--- src/rtl/vdp_linebuf_pkg.sv ---
// Shared definitions for the VDP double-buffered line memory: sequencer states
// and the default line geometry used by the controller and the buffer wrapper.
package vdp_linebuf_pkg;

    typedef enum logic [1:0] {
        ST_IDLE = 2'd0,
        ST_FILL = 2'd1,
        ST_FULL = 2'd2
    } lb_state_e;

    localparam int unsigned DEF_LINE_WIDTH = 720;
    localparam int unsigned DEF_ADDR_W     = 10;

endpackage

--- src/rtl/vdp_linebuf_addr_cnt.sv ---
// Saturating pixel address counter: clear wins over increment, and the count
// never advances past the limit value.
module vdp_linebuf_addr_cnt #(
    parameter int unsigned ADDR_W = 10
) (
    input  logic              clk,
    input  logic              rst_n,
    input  logic              clr,
    input  logic              inc,
    input  logic [ADDR_W-1:0] limit,
    output logic [ADDR_W-1:0] cnt
);

    logic [ADDR_W-1:0] cnt_q;
    logic [ADDR_W-1:0] cnt_d;

    always_comb begin
        cnt_d = cnt_q;
        if (clr) begin
            cnt_d = '0;
        end else if (inc && (cnt_q != limit)) begin
            cnt_d = cnt_q + 1'b1;
        end
    end

    always_ff @(posedge clk) begin
        if (!rst_n) begin
            cnt_q <= '0;
        end else begin
            cnt_q <= cnt_d;
        end
    end

    assign cnt = cnt_q;

endmodule

--- src/rtl/vdp_linebuf_ctrl.sv ---
// Line buffer sequencer: fills one bank from the pixel source while the display
// drains the other, swapping banks on every LINE_START.
//
// Write handshake: a pixel transfers in any cycle where WR_VALID and WR_READY are
// both high; WR_READY does not depend on WR_VALID, and WE is exactly that transfer.
module vdp_linebuf_ctrl
    import vdp_linebuf_pkg::*;
#(
    parameter int unsigned LINE_WIDTH = DEF_LINE_WIDTH,
    parameter int unsigned ADDR_W     = DEF_ADDR_W
) (
    input  logic              CLK,
    input  logic              RESET_N,
    input  logic              LINE_START,
    input  logic              WR_VALID,
    output logic              WR_READY,
    input  logic              RD_EN,
    output logic              EVENODD,
    output logic              WE,
    output logic [ADDR_W-1:0] XPOSITIONW,
    output logic [ADDR_W-1:0] XPOSITIONR,
    output logic              RD_VALID,
    output logic              LINE_DONE,
    output logic              OVERRUN,
    output logic [1:0]        dbg_state
);

    localparam logic [ADDR_W-1:0] LAST_ADDR = ADDR_W'(LINE_WIDTH - 1);

    lb_state_e state_q, state_d;
    logic      evenodd_q, evenodd_d;
    logic      rd_bank_ok_q, rd_bank_ok_d;
    logic      rd_en_q, rd_en_d;
    logic      line_done_q, line_done_d;
    logic      overrun_q, overrun_d;

    logic              wr_ready;
    logic              we;
    logic              line_complete;
    logic [ADDR_W-1:0] xpos_w;
    logic [ADDR_W-1:0] xpos_r;

    assign wr_ready      = (state_q == ST_FILL);
    assign we            = WR_VALID & wr_ready;
    assign line_complete = we && (xpos_w == LAST_ADDR);

    // A same-cycle LINE_START still lets this cycle's write land at the old
    // address; the clear only takes effect on the following edge.
    vdp_linebuf_addr_cnt #(.ADDR_W(ADDR_W)) u_wr_addr (
        .clk   (CLK),
        .rst_n (RESET_N),
        .clr   (LINE_START),
        .inc   (we),
        .limit (LAST_ADDR),
        .cnt   (xpos_w)
    );

    vdp_linebuf_addr_cnt #(.ADDR_W(ADDR_W)) u_rd_addr (
        .clk   (CLK),
        .rst_n (RESET_N),
        .clr   (LINE_START),
        .inc   (RD_EN),
        .limit (LAST_ADDR),
        .cnt   (xpos_r)
    );

    always_comb begin
        state_d      = state_q;
        evenodd_d    = evenodd_q;
        rd_bank_ok_d = rd_bank_ok_q;
        overrun_d    = overrun_q;
        rd_en_d      = RD_EN;
        line_done_d  = line_complete;

        if (LINE_START) begin
            state_d      = ST_FILL;
            evenodd_d    = ~evenodd_q;
            rd_bank_ok_d = (state_q == ST_FULL) || line_complete;
            if ((state_q == ST_FILL) && !line_complete) begin
                overrun_d = 1'b1;
            end
        end else if (line_complete) begin
            state_d = ST_FULL;
        end
    end

    always_ff @(posedge CLK) begin
        if (!RESET_N) begin
            state_q      <= ST_IDLE;
            evenodd_q    <= 1'b0;
            rd_bank_ok_q <= 1'b0;
            rd_en_q      <= 1'b0;
            line_done_q  <= 1'b0;
            overrun_q    <= 1'b0;
        end else begin
            state_q      <= state_d;
            evenodd_q    <= evenodd_d;
            rd_bank_ok_q <= rd_bank_ok_d;
            rd_en_q      <= rd_en_d;
            line_done_q  <= line_done_d;
            overrun_q    <= overrun_d;
        end
    end

    // The buffer RAM reads are registered, so validity trails RD_EN by one cycle.
    assign RD_VALID   = rd_en_q & rd_bank_ok_q;
    assign WR_READY   = wr_ready;
    assign WE         = we;
    assign EVENODD    = evenodd_q;
    assign XPOSITIONW = xpos_w;
    assign XPOSITIONR = xpos_r;
    assign LINE_DONE  = line_done_q;
    assign OVERRUN    = overrun_q;
    assign dbg_state  = state_q;

endmodule

--- config.mk ---
export PLATFORM = ihp-sg13g2
export DESIGN_NAME = vdp_linebuf_ctrl
export DESIGN_NICKNAME = d
export VERILOG_FILES = /design/src/rtl/vdp_linebuf_pkg.sv /design/src/rtl/vdp_linebuf_addr_cnt.sv /design/src/rtl/vdp_linebuf_ctrl.sv
export SDC_FILE = /design/constraint.sdc
export NUM_CORES = 1
export LEC_CHECK = 0
export ABC_AREA = 1
export BUFFER_PORTS_ARGS = -buffer_cell sg13g2_buf_4
export CAP_MARGIN = 20
export CORE_UTILIZATION = 46
export DETAILED_ROUTE_END_ITERATION = 8
export PLACE_DENSITY = 0.74
export SLEW_MARGIN = 15
export SYNTH_ARGS = -nofsm -noshare
export SYNTH_HDL_FRONTEND = slang
export SYNTH_SLANG_ARGS = --single-unit
--- constraint.sdc ---
create_clock -name CLK -period 2.8 [get_ports CLK]
set_clock_uncertainty 0.15 [all_clocks]
set_input_delay 0.42 -clock CLK [delete_from_list [all_inputs] [get_ports CLK]]
set_output_delay 0.42 -clock CLK [all_outputs]
set_load 0.03 [all_outputs]
==> results of run 1 <==
-- cell usage in the layout (no fill, tap or decap), types with 4 or more instances in the layout --
| cell type | instances |
|---|---|
| inv_1 | 20 |
| buf_4 | 37 |
| nor2_1 | 20 |
| nand3_1 | 7 |
| dfrbpq_1 | 27 |
| tiehi | 27 |
| nor3_2 | 4 |
| nand2_1 | 33 |
| a21oi_1 | 14 |
| nor3_1 | 8 |
| o21ai_1 | 5 |
| nor2b_1 | 6 |
-- cell usage after synthesis (all sizes together) --
master / instances / area (um2)
nand2: 35 / 261
dfrbpq: 27 / 1320
buf: 1 / 14.5
nand2b: 2 / 18.1
nand3b: 1 / 12.7
nor2: 22 / 167
nand4: 3 / 32.7
inv: 22 / 129
nor3: 12 / 138
xnor2: 3 / 43.5
tiehi: 1 / 7.26
nor2b: 9 / 92.5
a21oi: 15 / 142
o21ai: 5 / 45.4
nand3: 7 / 63.5
-- stage by stage --
step | cells | cell area, um2 | util [%] | hold slack [ps] | power (uW)
after global placement | 225 | 3150 | 60.1 | 141 | 571
after floorplan | 191 | 2680 | - | 121 | 557
after CTS | 231 | 3230 | 61.6 | 158 | 717
after detailed placement | 225 | 3150 | 60.1 | 144 | 572
after global routing | 231 | 3230 | 61.6 | 179 | 732
final | 231 | 3230 | 61.6 | 154 | 710
-- registers in the layout (all words and copies together), names as in the netlist --
register,cells
u_rd_addr.cnt,10
u_wr_addr.cnt,10
OVERRUN,1
rd_bank_ok_q,1
LINE_DONE,1
dbg_state,2
rd_en_q,1
EVENODD,1
-- power breakdown --
group / internal (uW) / switching [uW] / total [uW]
Combinational: 13.9 / 23.4 / 37.3
Clock: 67.1 / 77.9 / 145
Sequential: 525 / 2.70 / 528
-- metal layers --
metal   vias up  GRT usage, %  routed length (um)
Metal2      511          14.2                2390
Metal5        -             0                   0
Metal1      654             -                   -
Metal3       14          8.08                1810
Metal4        0             0                  34
-- critical path: stages --
cell	delay [ps]
buf_4	60
inv_1	30
nor3_2	120
buf_4	150
-- layout make-up --
class                   count  area, um2  share of cell area (%)
clock inverters             1       5.44                   0.169
clock buffers               5       72.6                    2.25
tie cells                  27        196                    6.07
repair buffers             35        486                    15.1
multi-input cells         114       1020                    31.5
flip-flops and latches     27       1320                    41.0
inverters                  22        129                    3.99
-- cell families (layout without fill, tap and decap cells) --
kind of cell / Yosys count / in the layout / share of synthesized area [%]
AOI/OAI and AO/OA: 20 / 20 / 7.51
xor gates and xnor gates: 3 / 3 / 1.75
buffers and inverters: 23 / 63 / 5.76
DFF: 27 / 27 / 53.1
other: 1 / 27 / 0.292
and+or+nand+nor: 91 / 91 / 31.6
-- final timing paths --
kind | to | slack (ps) | cells after the start
worst max-delay path | WE | 1450 | 4
worst max register to register | u_wr_addr.cnt[5] | 1470 | 8
worst min-delay path | u_rd_addr.cnt[2] | 150 | 2
worst min register to register | u_rd_addr.cnt[2] | 150 | 2
==> results.yml, run 1 <==
run_status:
  status: "finished clean"
clock_network:
  cts_tree: "built"
  cts_resized: 0
  cts_sinks: 27
  h-tree-depth: 2
  clock_latency_ps: 190
  cts_made_buffers: 5
  path_clk_slew_ps: 40
  cts-root-buf: "buf_4"
  cts_hold_buffers: 0
  cts_buffer_depth: 2
  post-cts-setup-buffers: 0
worst_setup_path:
  arrival_ps: 780
  r2r-start: "u_wr_addr.cnt[0]"
  crit_required_ps: 2230
  endpoint_kind: "primary output"
  setup.worst_path.class: "primary input to primary output"
  startpoint: "WR_VALID"
  worst-path-max-fanout: 3
  start_kind: "primary input"
timing:
  fmax_mhz: 739
  worst_slew_pin_slew_ps: 266
  hold_violations: 0
  min_period_ps: 1350
  slew_viol_final: 0
  setup_ws_ps: 1450
  drv_fanout: 0
  tns_ps: 0
  setup_viol: 0
  period_share_pct: 48.4
  max-slew-margin-rel_pct: 89.4
  rsz0062_at_grt: "false"
min_path:
  hold_start: "u_rd_addr.cnt[2]"
  hold_path_class: "flop to flop"
global_routing:
  grt_max_degree: 9
  antenna_found_initial: 0
  groute.usage.overall_pct: 5.37
  grt_pass1_wl_mm: 7.21
  gr-total-overflow: 0
  grt_pass1_vias: 1192
floorplanning:
  std_cell_rows: 19
  die_width_um: 109
  chipHeight_um: 109
  io_pins: 33
  n_tap_cell: 0
  start_util_pct: 47.5
  die-area_mm2: 0.0118
  core_mm2: 0.00524
logic_synthesis:
  yosys_register_bits: 27
  synth.distinct_cells: 22
  netlist_instances: 165
  yosysWarnings: 1
  syn_area_mm2: 0.00249
  yosysSeqAreaShare_pct: 53.1
  syn-mean-instance-area_um2: 15.1
final_layout:
  fillers: 294
  drive_gt1_share_pct: 22.5
  num_antenna_cells: 0
  syn2layout_area_growth_pct: 29.7
  fin_nets: 237
place:
  place.port_buffers: 32
  detailed_place_hpwl_mm: 3.53
  gp_congestion: 0.502
  place_ws_ps: 1370
drt:
  drc_errors: 0
  drtIter0Drc: 65
  ant_nets: 0
  dr.pass1.iters: 4
  vias_per_cell: 5.10
  wl_per_cell_um: 18.3
  wl_mm: 4.23
  vias: 1179
power_and_ir_drop:
  cellPowerDensity_mw_per_mm2: 220
  ir_drop_mv: 1.42
  total_leakage_power_uw: 0.140
run:
  drv_cap: 0
No activity file was read; power rests on OpenSTA's default activity.
==> inputs of run 2 (changes only) <==
Clock period 2.8 ns to 1.4 ns, I/O delays scaled along.
==> run 2 against run 1 <==
Final area is 0.22% higher. Flip-flop and latch count stayed put. Hold slack worse by 150 ps. Clock power is 100% higher. Wire length is 1.2% higher. First-iteration DRC count is 14% higher. Die area stayed put. Sequential power is 100% higher. Critical path type is now flop to flop.
==> results.yml, run 2 (same netlist as run 1, synthesis figures left out) <==
run_status:
  status: "finished clean"
final_layout:
  seqCellArea_mm2: 0.00132
  syn2layout_area_growth_pct: 30.0
  drive_gt1_share_pct: 22.4
  mostFrequentLayoutCell: "buf_4"
  fin_cells: 232
  fin_nets: 238
  num_antenna_cells: 0
  final_cell_mix: "37 x buf_4, 33 x nand2_1, 27 x dfrbpq_1, 27 x tiehi"
  fillers: 295
  multi_input_area_mm2: 0.00102
clock_network:
  path_clk_slew_ps: 50
  clock_latency_ps: 200
  post-cts-setup-buffers: 0
  cts-root-buf: "buf_4"
  cts_tree: "built"
  cts_resized: 0
  cts_made_buffers: 5
  h-tree-depth: 2
  cts_hold_buffers: 0
  cts_buffer_depth: 2
  cts_sinks: 27
drt:
  vias_per_cell: 5.12
  drc_errors: 0
  drtIter0Drc: 74
  vias: 1187
  dr.pass1.iters: 4
  ant_nets: 0
  wl_per_cell_um: 18.5
  wl_mm: 4.28
global_routing:
  antenna_found_initial: 0
  grt_max_degree: 9
  gr-total-overflow: 0
  grt_pass1_vias: 1177
  groute.usage.overall_pct: 5.30
  grt_pass1_wl_mm: 7.11
timing:
  fmax_mhz: 808
  setup_viol: 0
  hold_violations: 0
  worst_slew_pin_slew_ps: 280
  tns_ps: 0
  min_period_ps: 1240
  period_share_pct: 88.4
  rsz0062_at_grt: "false"
  drv_fanout: 0
  max-slew-margin-rel_pct: 88.8
  slew_viol_final: 0
worst_setup_path:
  max_stage_delay_ps: 300
  cp_cell_sequence: "inv_2 -> nor3_2 -> nand4_1 -> o21ai_1 -> nand3_1 -> nand2_1"
  slowest_stage: "nand4_1"
  crit_required_ps: 1330
  endpoint_kind: "flop"
  start_kind: "flop"
  path_buf_inv: 1
  arrival_ps: 1170
  worst-path-max-fanout: 5
  cp_top_family: "simple AND/OR/NAND/NOR gates"
  setup.worst_path.class: "flop to flop"
power_and_ir_drop:
  cellPowerDensity_mw_per_mm2: 440
  total_leakage_power_uw: 0.138
  power_uw: 1420
  ir_drop_mv: 2.67
place:
  dp_cells: 226
  gp_congestion: 0.499
  place.port_buffers: 32
  detailed_place_hpwl_mm: 3.45
floorplanning:
  chipHeight_um: 109
  n_tap_cell: 0
  io_pins: 33
  core_mm2: 0.00524
  std_cell_rows: 19
  start_util_pct: 47.5
  die_width_um: 109
  die-area_mm2: 0.0118
min_path:
  hold_path_class: "primary input to flop"
run:
  drv_cap: 0
==> run 2: changes by cell type in the layout (fill, tap and decap cells not counted), sizes merged <==
| cell | previous run | this run |
|---|---|---|
| buf | 40 | 41 |
==> run 2: path summary, 6_finish.rpt <==
kind | end | from | slack, ps | cells past startpoint
worst max-delay path | rd_bank_ok_q | dbg_state[0] | 160 | 6
worst min-delay path | rd_en_q | RESET_N | 9 | 3
worst min register to register | OVERRUN | OVERRUN | 150 | 2
worst max register to register | rd_bank_ok_q | dbg_state[0] | 160 | 6
==> run 2: through the flow <==
step	instance area (um2)	hold WS (ps)	setup WS [ps]	utilization [%]
CTS	3240	4.52	160	61.7
global route	3240	11.0	28.8	61.7
global placement	3160	140	183	60.2
detailed placement	3160	141	150	60.2
floorplan	2680	121	107	-
finish	3240	8.61	162	61.7
==> run 2: metal layers <==
layer	wire length [um]	part of all wire, %	track usage (%)	vias up
Metal3	1870	44	8.17	11
Metal4	49	1.1	0	0
Metal2	2370	55	13.8	515
Metal5	0	0	0	-
Metal1	-	-	-	661
==> run 2: final cells by class <==
class,count,area share (%)
Clock inverter,1,0.168
Sequential cell,27,40.9
Multi-Input combinational cell,114,31.4
Timing Repair Buffer,36,15.3
Clock buffer,5,2.24
Inverter,22,3.98
Tie cell,27,6.06
==> run 2: worst reg2reg max path: stages, from the launching register on <==
cell,delay [ps]
dfrbpq_1,230
inv_2,50
nor3_2,160
nand4_1,300
o21ai_1,110
nand3_1,90
nand2_1,40
==> run 2: power breakdown <==
group | switching (uW) | total (uW) | internal, uW
Clock | 157 | 291 | 134
Sequential | 5.22 | 1060 | 1050
Combinational | 47.5 | 75.6 | 28.1
Total | 210 | 1420 | 1210
==> inputs of run 3 (changes only) <==
Settings changed: CORE_UTILIZATION 46 to 53, PLACE_DENSITY 0.74 to 0.83.
==> run 3 against run 2 <==
First-iteration DRC count decreased by 2.7%. Total power decreased by 4.7%. Sequential power about the same. Via count increased by 3.3%. Register-to-register slack improved by 20 ps. Global-route usage increased by 0.65 points. Wire length increased by 2.4%. Clock power decreased by 21%. Non-clock buffer count increased by 6. Final area increased by 1.0%. Final cell count increased by 2.6%. Core utilization increased by 13 points.
==> results.yml, run 3 (same netlist as run 1, synthesis figures left out) <==
final_layout:
  multi_input_area_mm2: 0.00102
  num_antenna_cells: 0
  final_core_util_pct: 74.6
  drive_gt1_share_pct: 23.1
  fin_nets: 244
  fin_cells: 238
  mostFrequentLayoutCell: "buf_4"
  final_cell_mix: "34 x buf_4, 33 x nand2_1, 27 x dfrbpq_1, 27 x tiehi"
  fillers: 202
  syn2layout_area_growth_pct: 31.3
  seqCellArea_mm2: 0.00132
clock_network:
  cts_hold_buffers: 0
  cts_made_buffers: 5
  cts_sinks: 27
  cts_tree: "built"
  h-tree-depth: 2
  cts-root-buf: "buf_2"
  cts_buffer_depth: 2
  path_clk_slew_ps: 80
  clock_latency_ps: 200
worst_setup_path:
  startpoint: "u_wr_addr.cnt[0]"
  worst-path-max-fanout: 8
  setup.worst_path.class: "flop to flop"
  crit_required_ps: 1340
  endpoint_kind: "flop"
  r2r-end: "u_wr_addr.cnt[5]"
  crit_end: "u_wr_addr.cnt[5]"
  r2r-start: "u_wr_addr.cnt[0]"
  arrival_ps: 1160
  rr_worst_depth: 8
  start_kind: "flop"
  rrSetupSlack_ps: 180
drt:
  drc_errors: 0
  vias: 1226
  drtIter0Drc: 72
  ant_nets: 0
  vias_per_cell: 5.15
  wl_mm: 4.38
  dr.pass1.iters: 4
  wl_per_cell_um: 18.4
floorplanning:
  start_util_pct: 56.8
  io_pins: 33
  core_mm2: 0.00438
  chipHeight_um: 104
  die-area_mm2: 0.0107
  std_cell_rows: 17
  n_tap_cell: 0
  die_width_um: 104
place:
  detailed_place_hpwl_mm: 3.44
  gp_congestion: 0.461
  place.port_buffers: 32
  dp_cells: 226
global_routing:
  groute.usage.overall_pct: 5.95
  grt_max_degree: 9
  grt_pass1_wl_mm: 7.23
  grt_pass1_vias: 1198
  antenna_found_initial: 0
  gr-total-overflow: 0
timing:
  max-slew-margin-rel_pct: 91.3
  slew_viol_final: 0
  rsz0062_at_grt: "false"
  drv_fanout: 0
  fmax_mhz: 820
  tns_ps: 0
  period_share_pct: 87.1
  hold_violations: 0
  worst_slew_pin_slew_ps: 218
  min_period_ps: 1220
  setup_viol: 0
run_status:
  status: "finished clean"
run:
  drv_cap: 0
power_and_ir_drop:
  ir_drop_mv: 2.15
  total_leakage_power_uw: 0.0881
  cellPowerDensity_mw_per_mm2: 415
min_path:
  hold_path_class: "primary input to flop"
run 3: changes by cell type in the layout (fill, tap and decap cells not counted), sizes merged:
cell | previous run | this run
buf | 41 | 47
run 3: area by class of cell:
cell class | instances | area share (%)
sequential | 27 | 40.5
tie | 27 | 6.00
timing repair buffer | 42 | 16.9
multi-input combinational | 114 | 31.1
inverter | 22 | 3.94
clock buffer | 5 | 1.39
clock inverter | 1 | 0.167
run 3: worst min-delay path by stage:
| stage | startpoint | depth (start not counted) | slack [ps] | end |
|---|---|---|---|---|
| finish | RESET_N | 3 | 10 | rd_en_q |
| global route | RESET_N | 3 | 0.9 | rd_en_q |
| CTS | RESET_N | 3 | 10 | rd_en_q |
| detailed placement | rd_bank_ok_q | 2 | 140 | rd_bank_ok_q |
| global placement | rd_bank_ok_q | 2 | 140 | rd_bank_ok_q |
| floorplan | rd_bank_ok_q | 2 | 120 | rd_bank_ok_q |
run 3: per-stage QoR:
step           worst slack (ps)  power (uW)  area (um2)  hold slack (ps)
5_1_grt                    57.3        1400        3270            0.930
6_report                    181        1360        3270             13.9
2_1_floorplan               107        1110        2680              121
4_1_cts                     145        1360        3220             11.6
3_5_place_dp                142        1150        3170              136
3_3_place_gp                176        1140        3170              137
run 3: routing by layer:
| layer | global-route usage, % | vias up | routed length, um |
|---|---|---|---|
| Metal5 | 0 | - | 1 |
| Metal4 | 0 | 2 | 126 |
| Metal3 | 8.72 | 29 | 1780 |
| Metal2 | 16.0 | 532 | 2470 |
| Metal1 | - | 663 | - |
run 3: worst max-delay path: stages (launching register included):
cell and delay, ps:
dfrbpq_1 250, nand2_1 120, nor2_2 110, nand3_1 110, nand2_2 70, buf_1 100, inv_4 50, a21oi_2 50
nor2b_1 90
run 3: report_power, final:
part | total (uW) | internal [uW] | switching [uW]
Clock | 229 | 74.4 | 155
Combinational | 79.8 | 30.8 | 48.9
Sequential | 1050 | 1040 | 5.30
Total | 1360 | 1150 | 209
run 3: what timing repair did:
action,in CTS,in global routing
gates resized for setup,0,0
setup buffers,0,6
setup endpoints to repair,0,2
